[config.mk]
export PLATFORM = asap7
export DESIGN_NAME = layer_sequencer
export DESIGN_NICKNAME = d
export VERILOG_FILES = /design/src/rtl/layer_sequencer.sv
export SDC_FILE = /design/constraint.sdc
export NUM_CORES = 1
export LEC_CHECK = 0
export BUFFER_PORTS_ARGS = -buffer_cell BUFx2_ASAP7_75t_R
export CAP_MARGIN = 20
export CORE_UTILIZATION = 40
export CORNER = BC
export CTS_BUF_LIST = BUFx8_ASAP7_75t_R
export DETAILED_ROUTE_END_ITERATION = 7
export GPL_TIMING_DRIVEN = 0
export PLACE_DENSITY = 0.57
export SLEW_MARGIN = 20
export SYNTH_ARGS = -nofsm -noshare
export SYNTH_HDL_FRONTEND = slang
export SYNTH_SLANG_ARGS = --single-unit
[constraint.sdc]
# times in ps, capacitances in fF
create_clock -name clk -period 330 [get_ports clk]
set_input_delay 82.5 -clock clk [delete_from_list [all_inputs] [get_ports clk]]
set_output_delay 82.5 -clock clk [all_outputs]
set_load 0.5 [all_outputs]
[src/rtl/layer_sequencer.sv]
// Layer sequencer: steps through a descriptor table, loading each layer's
// configuration and handshaking with the issue unit through reset/done.
//
// state | meaning
// IDLE  | waiting for start; descriptor table writable
// LOAD  | read descriptor[layer_idx] and validate it
// RESET | hold issue unit in reset for two cycles
// RUN   | issue unit active; count cycles until issue_done
// NEXT  | advance layer_idx, pick LOAD or DONE
// DONE  | one-cycle all_done pulse
module layer_sequencer #(
  parameter int MAX_LAYERS = 8
) (
  input  logic                            clk,
  input  logic                            rst,
  input  logic                            cfg_we,
  input  logic [$clog2(MAX_LAYERS)-1:0]   cfg_addr,
  input  logic [21:0]                     cfg_data,
  input  logic [$clog2(MAX_LAYERS):0]     num_layers,
  input  logic                            start,
  input  logic                            issue_done,
  output logic                            issue_rst,
  output logic [7:0]                      image_dim,
  output logic [8:0]                      image_depth,
  output logic [1:0]                      filter_halfsize,
  output logic [2:0]                      filter_stride,
  output logic [$clog2(MAX_LAYERS):0]     layer_idx,
  output logic                            busy,
  output logic                            all_done,
  output logic                            error,
  output logic [23:0]                     last_layer_cycles
);

  localparam int AW = $clog2(MAX_LAYERS);
  localparam int LW = AW + 1;
  localparam logic [AW:0] MAX_L = MAX_LAYERS[AW:0];

  typedef enum logic [2:0] {
    IDLE, LOAD, RESET, RUN, NEXT, DONE
  } state_t;

  state_t state, state_d;

  logic [21:0]   table_q [MAX_LAYERS];
  logic [21:0]   desc;
  logic [7:0]    d_dim;
  logic [8:0]    d_depth;
  logic [1:0]    d_half;
  logic [2:0]    d_stride;
  logic          desc_ok;
  logic [AW:0]   num_lat;
  logic          rst_cnt;
  logic [23:0]   run_cnt;
  logic [23:0]   cnt_inc;
  logic          stale;
  logic          done_ok;

  assign desc     = table_q[layer_idx[AW-1:0]];
  assign d_dim    = desc[21:14];
  assign d_depth  = desc[13:5];
  assign d_half   = desc[4:3];
  assign d_stride = desc[2:0];

  // Largest legal stride is 2*halfsize+1, which is {halfsize,1} in 3 bits.
  assign desc_ok = (d_dim >= 8'd13) && (d_dim <= 8'd224) &&
                   (d_depth >= 9'd1) && (d_depth <= 9'd384) &&
                   ((d_half == 2'd1) || (d_half == 2'd2)) &&
                   (d_stride >= 3'd1) && (d_stride <= {d_half, 1'b1});

  assign cnt_inc = (&run_cnt) ? run_cnt : run_cnt + 24'd1;

  // A done still held from the previous layer is masked until it drops.
  assign done_ok = (state == RUN) && issue_done && !stale;

  assign issue_rst = (state != RUN);
  assign busy      = (state != IDLE);
  assign all_done  = (state == DONE);

  always_comb begin
    state_d = state;
    case (state)
      IDLE:    if (start) state_d = (num_layers == '0) ? DONE : LOAD;
      LOAD:    state_d = desc_ok ? RESET : DONE;
      RESET:   if (rst_cnt) state_d = RUN;
      RUN:     if (done_ok) state_d = NEXT;
      NEXT:    state_d = ((layer_idx + LW'(1)) == num_lat) ? DONE : LOAD;
      DONE:    state_d = IDLE;
      default: state_d = IDLE;
    endcase
  end

  always_ff @(posedge clk) begin
    if (cfg_we && (state == IDLE)) table_q[cfg_addr] <= cfg_data;
  end

  always_ff @(posedge clk) begin
    if (rst) begin
      state             <= IDLE;
      num_lat           <= '0;
      layer_idx         <= '0;
      image_dim         <= '0;
      image_depth       <= '0;
      filter_halfsize   <= '0;
      filter_stride     <= '0;
      error             <= 1'b0;
      rst_cnt           <= 1'b0;
      run_cnt           <= '0;
      last_layer_cycles <= '0;
      stale             <= 1'b0;
    end else begin
      state <= state_d;
      if (!issue_done) stale <= 1'b0;
      else if (done_ok) stale <= 1'b1;
      case (state)
        IDLE: begin
          if (start) begin
            num_lat   <= (num_layers > MAX_L) ? MAX_L : num_layers;
            error     <= 1'b0;
            layer_idx <= '0;
          end
        end
        LOAD: begin
          image_dim       <= d_dim;
          image_depth     <= d_depth;
          filter_halfsize <= d_half;
          filter_stride   <= d_stride;
          rst_cnt         <= 1'b0;
          if (!desc_ok) error <= 1'b1;
        end
        RESET: begin
          rst_cnt <= ~rst_cnt;
          run_cnt <= '0;
        end
        RUN: begin
          run_cnt <= cnt_inc;
          if (done_ok) last_layer_cycles <= cnt_inc;
        end
        NEXT: layer_idx <= layer_idx + LW'(1);
        default: ;
      endcase
    end
  end

endmodule

==> results.sh, run 1 <==
export IMPL_run_status="finished, final reports clean"
export IMPL_cp_num_buf_inv=6
export IMPL_cap_violations=0
export IMPL_cp_max_fo=10
export IMPL_avgSynthCellArea_sq_um=0.125
export IMPL_grt_pass1_wl_um=6870
export IMPL_power_density_nw_per_um2=27800
export IMPL_syn_nets=1495
export IMPL_synthSimpleGateAreaFrac_pct=24.2
export IMPL_drive_gt1_share_pct=28.9
export IMPL_grt_max_degree=12
export IMPL_ys_types=40
export IMPL_rsz0062_at_grt="false"
export IMPL_vias=13128
export IMPL_via_per_inst=7.44
export IMPL_fin_util_pct=44.9
export IMPL_max_stage_delay_ps=33
export IMPL_die_x_um=23.3
export IMPL_fin_skew_ps=4.27
export IMPL_antenna_left=0
export IMPL_clk_latency_ps=64
export IMPL_slew_headroom_pct=79.6
export IMPL_crit_family="buffers and inverters"
export IMPL_syn_to_final_growth_pct=10.3
export IMPL_cts_tree="done"
export IMPL_start_kind="flop"
export IMPL_wl_m3_um=2280
export IMPL_drtPass1Iterations=4
export IMPL_ff2ff_setup_slack_ps=18
export IMPL_ys_flop_type="DFFHQNx1"
export IMPL_path_clk_slew_ps=11
export IMPL_required_ps=248
export IMPL_p_leak_nw=128
export IMPL_nNetsFinal=1618
export IMPL_clock_fmax_ghz=3.14
export IMPL_cts_sinks=263
export IMPL_dieArea_sq_um=545
export IMPL_grt_ovfl_total=0
export IMPL_finalSetupViolCount=0
export IMPL_slew_viol_final=0
export IMPL_rows=78
export IMPL_yosys_area_top_type="DFFHQNx1"
export IMPL_ys_async_sr_fraction_pct=0
export IMPL_fin_crit_sh_pct=96.6
export IMPL_ctsHtreeMaxLevel=2
export IMPL_synth_area_top_cells="DFFHQNx1, AO21x1, NOR2x1"
export IMPL_synth_compound_area_share_pct=23.7
export IMPL_cp_endpoint="issue_rst"
export IMPL_dpl_hpwl_um=3250
export IMPL_cts_buffer_depth=3
export IMPL_coreArea_sq_um=448
export IMPL_ff2ff_path_depth=9
export IMPL_diodes=0
export IMPL_cts_root_buf="BUFx8"
export IMPL_m2Wirelength_um=1920
export IMPL_cts_buffers=34
export IMPL_synth_most_common_cell="DFFHQNx1"
export IMPL_synth_fa_ha_area_share_pct=0
export IMPL_synthTopCellsByCount="DFFHQNx1, AO21x1, NOR2x1, INVx1, NAND2x1"
export IMPL_start_util_pct=40.7
export IMPL_crit_start="state[0]"
export IMPL_crit_chain="BUFx2, INVx4, AND3x1, BUFx2, INVx1, BUFx4f, BUFx2"
export IMPL_worstSetupEndpointType="primary output"
export IMPL_seqCellArea_sq_um=76.7
export IMPL_postCtsSetupRepairBufs=0
export IMPL_crit_type="flop to primary output"
export IMPL_synth_xor_area_share_pct=1.50
export IMPL_yosys_warnings=1
export IMPL_route_m4_wl_um=372
export IMPL_min_period_ps=319
export IMPL_hold_class="input pin to flop"
export IMPL_cpMaxStageDelayCell="DFFHQNx1"
export IMPL_grt_usage_pct=10.4
export IMPL_tightest_slew_ps=65.3
export IMPL_cts_hold_buffers=0
export IMPL_gp_congestion=0.574
export IMPL_setup_tns_final_ps=0
export IMPL_wire_per_inst_um=2.66
export IMPL_synth_area_sq_um=182
export IMPL_ios=88
export IMPL_drtIter0Drc=271
export IMPL_fillers=2397
export IMPL_ys_ff_latch=263
export IMPL_synth_comb_area_leader="simple AND/OR/NAND/NOR gates"
export IMPL_cpMostUsedCell="BUFx2"
export IMPL_drc=0
export IMPL_grt_pass1_vias=11914
export IMPL_multiInputGateArea_sq_um=90.1
export IMPL_peakVddDrop_mv=6.01
export IMPL_finalHoldViolCount=0
export IMPL_rr_endpoint="state[1]"
export IMPL_arrival_ps=236
export IMPL_cp_depth=7
export IMPL_synthDominantCellAreaShare_pct=42.1
export IMPL_seq_area_frac_synth_pct=42.1
export IMPL_wirelength_um=4700
export IMPL_io_buffers=87
export IMPL_die_y_um=23.3
export IMPL_syn_inst=1461
layer usage:
layer  vias up  track usage, %
M3         630            21.4
M7           -               0
M1        5106               -
M6           0               0
M4         109            2.67
M5           2            2.04
M2        7281            24.3
worst reg2reg max path, stage by stage, from the launching register on:
cell      delay (ps)
DFFHQNx2          54
INVx1             25
BUFx2             30
BUFx2             35
OR3x1             32
AND2x2            18
OR5x1             34
AO22x2            25
OR5x1             34
AOI211x1          11
report_power, final:
group / total (W) / leakage (nW) / switching [W] / internal [W]
sequential: 0.00249 / 41.3 / 0.000363 / 0.00213
clock: 0.000990 / 6.24 / 0.000456 / 0.000535
combinational: 0.00210 / 80.0 / 0.000947 / 0.00115
total: 0.00558 / 128 / 0.00177 / 0.00382
per-stage QoR:
step / power, W / cell area, sq um / hold slack, ps / instances / setup WS, ps
finish: 0.00558 / 201 / 42.1 / 1764 / 11.1
global route: 0.00577 / 201 / 38.9 / 1764 / 1.08
CTS: 0.00559 / 201 / 38.9 / 1764 / 1.49
detailed placement: 0.00462 / 193 / 42.8 / 1704 / 12.0
global placement: 0.00461 / 193 / 43.0 / 1704 / 10.1
floorplan: 0.00430 / 182 / 41.8 / 1461 / 62.7
state kept, by name, indices dropped and copies added, names as in the netlist, named ones only:
signal	count
error	1
filter_halfsize	2
filter_stride	3
image_depth	9
image_dim	8
last_layer_cycles	24
layer_idx	4
num_lat	4
rst_cnt	1
run_cnt	24
stale	1
state	3
table_q	176
area by class of cell:
cell class | count | share of cell area [%]
Timing Repair Buffer | 87 | 3.16
Tap cell | 156 | 2.26
Clock inverter | 22 | 0.522
Sequential cell | 263 | 38.2
Buffer | 100 | 4.05
Multi-Input combinational cell | 930 | 44.8
Inverter | 168 | 3.70
Clock buffer | 38 | 3.31
layout by cell type, fill, tap and decap left out, types with 2 or more instances in the layout:
cell type	instances
AND2x2	39
AND3x1	28
AND4x1	3
AND5x1	2
AO21x1	210
AO221x1	2
AO22x1	7
AO32x1	2
AO33x2	5
AOI211x1	7
AOI21x1	3
AOI22x1	7
BUFx2	166
BUFx3	10
BUFx4f	7
BUFx6f	3
BUFx8	38
DFFHQNx1	262
INVx1	181
INVx2	7
NAND2x1	122
NOR2x1	210
NOR3x1	3
OA211x2	115
OA21x2	38
OAI21x1	8
OAI22x1	6
OR2x2	11
OR3x1	65
OR4x1	11
OR5x1	3
XNOR2x2	15
timing repair:
item	in CTS	in global routing
resized for setup	3	4
endpoints found under the hold margin	0	0
endpoints found under the setup margin	1	2
cell families after synthesis:
| kind of cell | after synthesis |
|---|---|
| and+or+nand+nor | 498 |
| AOI/OAI and AO/OA | 415 |
| buffers and inverters | 268 |
| DFF | 263 |
| xor gates and xnor gates | 17 |
how the worst min path moves through the flow:
stage | startpoint | to | depth (start not counted)
after global placement | last_layer_cycles[21] | last_layer_cycles[21] | 2
after global routing | cfg_data[12] | table_q[7][12] | 2
after floorplan | last_layer_cycles[19] | last_layer_cycles[19] | 2
final | cfg_data[15] | table_q[7][15] | 2
after CTS | cfg_data[12] | table_q[5][12] | 2
after detailed placement | last_layer_cycles[21] | last_layer_cycles[21] | 2
(Power assumes the default switching activity.)
==> run 2: changes to the inputs <==
- RECOVER_POWER: not set -> 50
==> run 2 against run 1 <==
Net effect: power is essentially flat; via count is the same; flip-flop and latch count is the same; cell area is essentially flat; global-route usage is the same; critical path type unchanged.
==> results.sh, run 2 (synthesis results as in run 1) <==
export IMPL_rsz0062_at_grt="false"
export IMPL_dp_slack_ps=12.0
export IMPL_fin_crit_sh_pct=96.6
export IMPL_finalSetupViolCount=0
export IMPL_cts_root_buf="BUFx8"
export IMPL_grt_pass1_wl_um=6870
export IMPL_regMostFlops="table_q"
export IMPL_min_from="cfg_data[15]"
export IMPL_ios=88
export IMPL_die_x_um=23.3
export IMPL_min_period_ps=319
export IMPL_grt_usage_pct=10.4
export IMPL_via_per_inst=7.44
export IMPL_route_m4_wl_um=372
export IMPL_fin_skew_ps=4.27
export IMPL_cap_violations=0
export IMPL_gp_congestion=0.574
export IMPL_io_buffers=87
export IMPL_wirelength_um=4700
export IMPL_whs_ps=42.1
export IMPL_power_density_nw_per_um2=27800
export IMPL_cts_buffer_depth=3
export IMPL_cts_buffers=34
export IMPL_cts_sinks=263
export IMPL_tightest_slew_ps=65.3
export IMPL_drc=0
export IMPL_peakVddDrop_mv=6.01
export IMPL_rr_endpoint="state[1]"
export IMPL_finalHoldViolCount=0
export IMPL_wire_per_inst_um=2.66
export IMPL_postCtsSetupRepairBufs=0
export IMPL_dpl_hpwl_um=3250
export IMPL_top_regs="table_q: 176 flops, last_layer_cycles: 24 flops, run_cnt: 24 flops"
export IMPL_grt_max_degree=12
export IMPL_crit_type="flop to primary output"
export IMPL_worstSetupEndpointType="primary output"
export IMPL_slew_headroom_pct=79.6
export IMPL_layout_commonest_cell="DFFHQNx1"
export IMPL_vias=13128
export IMPL_dieArea_sq_um=545
export IMPL_run_status="finished, final reports clean"
export IMPL_drive_gt1_share_pct=28.8
export IMPL_fin_ws_ps=11.1
export IMPL_rows=78
export IMPL_grt_ovfl_total=0
export IMPL_start_util_pct=40.7
export IMPL_final_cell_mix="DFFHQNx1, AO21x1, NOR2x1"
export IMPL_ctsHtreeMaxLevel=2
export IMPL_coreArea_sq_um=448
export IMPL_grt_pass1_vias=11914
export IMPL_cp_max_fo=10
export IMPL_diodes=0
export IMPL_largest_reg_flops=176
export IMPL_cp_endpoint="issue_rst"
export IMPL_drtPass1Iterations=4
export IMPL_cts_tree="done"
export IMPL_ff2ff_setup_slack_ps=18
export IMPL_hold_class="input pin to flop"
export IMPL_p_total_w=0.00558
export IMPL_crit_start="state[0]"
export IMPL_p_leak_nw=127
export IMPL_ff2ff_path_depth=9
export IMPL_required_ps=248
export IMPL_antenna_left=0
export IMPL_arrival_ps=236
export IMPL_die_y_um=23.3
export IMPL_wl_m3_um=2280
export IMPL_start_kind="flop"
export IMPL_clk_latency_ps=64
export IMPL_slew_viol_final=0
export IMPL_path_clk_slew_ps=11
export IMPL_drtIter0Drc=271
export IMPL_m2Wirelength_um=1920
export IMPL_clock_fmax_ghz=3.14
export IMPL_setup_tns_final_ps=0
export IMPL_syn_to_final_growth_pct=10.2
export IMPL_nNetsFinal=1618
[run 2: changes by cell type in the layout (fill, tap and decap cells not counted)]
cell,previous run,this run
BUFx3,10,9
BUFx2,166,167
INVx1,181,182
INVx2,7,6
[run 2: power breakdown]
part           switching, W  internal (W)  leakage, nW
registers          0.000363       0.00213         41.3
clock network      0.000456      0.000535         6.24
logic              0.000947       0.00115         79.9
[run 2: layer usage]
layer,global-route usage (%),vias to the layer above,part of all wire (%)
M1,-,5106,-
M2,24.3,7281,41
M3,21.4,630,49
M4,2.67,109,7.9
M5,2.04,2,2.7
M6,0,0,0
M7,0,-,0
[run 2: worst max-delay path: stages, from the launching register on]
cell and delay [ps]:
DFFHQNx1 33, BUFx2 24, INVx4 16, AND3x1 20, BUFx2 22, INVx1 16, BUFx4f 22, BUFx2 17
[run 2: per-stage QoR]
step / util, % / area (sq um) / instances
2_1_floorplan: - / 182 / 1461
3_3_place_gp: 43.1 / 193 / 1704
3_5_place_dp: 43.1 / 193 / 1704
4_1_cts: 44.8 / 201 / 1764
5_1_grt: 44.9 / 201 / 1764
6_report: 44.9 / 201 / 1764
[run 2: layout make-up]
type                    count  area [sq um]
repair buffers             87          6.34
fillers                  2398           247
multi-input cells         930          90.1
clock inverters            22          1.05
flip-flops and latches    263          76.7
clock buffers              38          6.65
plain buffers             100          8.14
inverters                 168          7.42
well taps                 156          4.55
[run 2: how the worst min path moves through the flow]
stage,endpoint,slack (ps),depth (start not counted)
6_report,table_q[7][15],42,2
5_1_grt,table_q[7][12],39,2
4_1_cts,table_q[5][12],39,2
3_5_place_dp,last_layer_cycles[21],43,2
3_3_place_gp,last_layer_cycles[21],43,2
2_1_floorplan,last_layer_cycles[19],42,2
[run 2: repair_timing]
action                                  CTS  global route
endpoints found under the setup margin    1             2
hold buffers                              0             0
pin swaps                                 0             0
resized for setup                         3             4
==> run 3: changes to the inputs <==
- CTS_CLUSTER_DIAMETER: not set -> 8
- SLEW_MARGIN: 20 -> 15
- clock period: 330 -> 345 ps (I/O delays scaled with it)
==> run 3 against run 2 <==
Net effect: flip-flop and latch count is the same; setup slack gained 1.9 ps; critical path depth is the same; utilization is essentially flat; count of clock-buffer cells in the layout grew 1; cell area is essentially flat; clock skew grew 0.13 ps; register-to-register slack gained 2 ps; sequential share of layout area is essentially flat; via count is essentially flat; largest power group unchanged.
==> results.sh, run 3 (synthesis results as in run 1) <==
export IMPL_run_status="finished, final reports clean"
export IMPL_required_ps=259
export IMPL_coreArea_sq_um=448
export IMPL_drtPass1Iterations=4
export IMPL_power_frac_comb_pct=37.5
export IMPL_grt_max_degree=12
export IMPL_hold_class="flop to flop"
export IMPL_tightest_slew_ps=64.4
export IMPL_p_int_w=0.00366
export IMPL_grt_pass1_wl_um=6860
export IMPL_ff2ff_path_depth=9
export IMPL_cts_buffer_depth=3
export IMPL_slew_headroom_pct=79.9
export IMPL_crit_family="buffers and inverters"
export IMPL_peakVddDrop_mv=5.75
export IMPL_cpMostUsedCell="BUFx2"
export IMPL_drtIter0Drc=255
export IMPL_rr_endpoint="state[1]"
export IMPL_antenna_left=0
export IMPL_finalHoldViolCount=0
export IMPL_cp_endpoint="issue_rst"
export IMPL_fin_crit_sh_pct=96.2
export IMPL_grt_usage_pct=10.4
export IMPL_finalSetupViolCount=0
export IMPL_arrival_ps=246
export IMPL_postCtsSetupRepairBufs=0
export IMPL_fin_skew_ps=4.41
export IMPL_drc=0
export IMPL_cp_num_buf_inv=6
export IMPL_syn_to_final_growth_pct=10.3
export IMPL_wire_per_inst_um=2.66
export IMPL_vias=13141
export IMPL_ff2ff_setup_slack_ps=19
export IMPL_cp_max_fo=10
export IMPL_clkPwrFrac_pct=17.9
export IMPL_p_seq_share_pct=44.6
export IMPL_nNetsFinal=1618
export IMPL_path_clk_slew_ps=11
export IMPL_grt_ovfl_total=0
export IMPL_gp_congestion=0.574
export IMPL_setup_tns_final_ps=0
export IMPL_worstSetupEndpointType="primary output"
export IMPL_start_kind="flop"
export IMPL_power_density_nw_per_um2=26600
export IMPL_drive_gt1_share_pct=28.8
export IMPL_min_period_ps=332
export IMPL_crit_chain="BUFx2, INVx3, AND3x1, BUFx2, INVx1, BUFx2, BUFx2"
export IMPL_fin_area_sq_um=201
export IMPL_layout_commonest_cell="DFFHQNx1"
export IMPL_die_y_um=23.3
export IMPL_cpMaxStageDelayCell="DFFHQNx1"
export IMPL_largest_reg_flops=176
export IMPL_swShare_pct=31.5
export IMPL_crit_type="flop to primary output"
export IMPL_die_x_um=23.3
export IMPL_cts_sinks=263
export IMPL_dpl_cell_area_sq_um=193
export IMPL_rsz0062_at_grt="false"
export IMPL_ctsHtreeMaxLevel=2
export IMPL_fin_ws_ps=13.1
export IMPL_cts_resized=1
export IMPL_ios=88
export IMPL_clk_latency_ps=63
export IMPL_clock_fmax_ghz=3.01
export IMPL_start_util_pct=40.7
export IMPL_cts_hold_buffers=0
export IMPL_via_per_inst=7.45
export IMPL_rows=78
export IMPL_final_cell_mix="DFFHQNx1, AO21x1, NOR2x1"
export IMPL_dpl_hpwl_um=3250
export IMPL_regMostFlops="table_q"
export IMPL_p_leak_nw=127
export IMPL_cp_depth=7
export IMPL_io_buffers=87
export IMPL_cts_tree="done"
export IMPL_dp_slack_ps=27.0
export IMPL_cts_buffers=34
export IMPL_top_regs="table_q: 176 flops, last_layer_cycles: 24 flops, run_cnt: 24 flops"
export IMPL_max_stage_delay_ps=33
export IMPL_p_total_w=0.00535
export IMPL_cts_root_buf="BUFx8"
export IMPL_cap_violations=0
export IMPL_dieArea_sq_um=545
export IMPL_diodes=0
export IMPL_crit_start="state[0]"
export IMPL_grt_pass1_vias=11899
export IMPL_power_switching_w=0.00169
export IMPL_slew_viol_final=0
export IMPL_wirelength_um=4690
==> run 3: metrics by stage <==
stage | hold WS [ps] | utilization, % | std cells
CTS | 42.6 | 44.9 | 1763
detailed placement | 42.8 | 43.1 | 1704
floorplan | 41.8 | - | 1461
global placement | 43.0 | 43.1 | 1704
finish | 43.7 | 44.9 | 1763
global route | 42.7 | 44.9 | 1763
==> run 3: worst register-to-register path: cells and delay by family, from the launching register on <==
kind                   cells  stage delay (ps)
and+or+nand+nor            4              120
DFF                        1               59
buffers and inverters      3               97
AOI/OAI and AO/OA          2               37
==> run 3: routing by layer <==
metal	up-vias	wire length [um]	track usage (%)
M7	-	0	0
M6	0	2	0
M2	7291	1910	24.3
M4	100	372	2.67
M3	643	2280	21.3
M5	2	120	2.04
M1	5105	-	-
==> run 3: layout make-up <==
cell class                 count  area, sq um
buffer                       100         8.09
clock buffer                  39         6.82
clock inverter                20        0.962
fill                        2393          247
inverter                     168         7.41
multi-input combinational    930         90.1
sequential                   263         76.7
tap                          156         4.55
timing repair buffer          87         6.34
==> run 3: power by group through the flow <==
stage / logic (W) / clock network [W] / registers (W)
floorplan: 0.00172 / 0 / 0.00240
global placement: 0.00199 / 0 / 0.00242
global route: 0.00211 / 0.00101 / 0.00241
detailed placement: 0.00200 / 0 / 0.00242
finish: 0.00201 / 0.000957 / 0.00238
CTS: 0.00201 / 0.000967 / 0.00239
==> run 3: worst min-delay path by stage <==
stage	depth (start not counted)	startpoint	to
3_5_place_dp	2	last_layer_cycles[21]	last_layer_cycles[21]
2_1_floorplan	2	last_layer_cycles[19]	last_layer_cycles[19]
4_1_cts	2	cfg_data[12]	table_q[5][12]
5_1_grt	2	cfg_data[12]	table_q[7][12]
6_report	2	last_layer_cycles[21]	last_layer_cycles[21]
3_3_place_gp	2	last_layer_cycles[21]	last_layer_cycles[21]
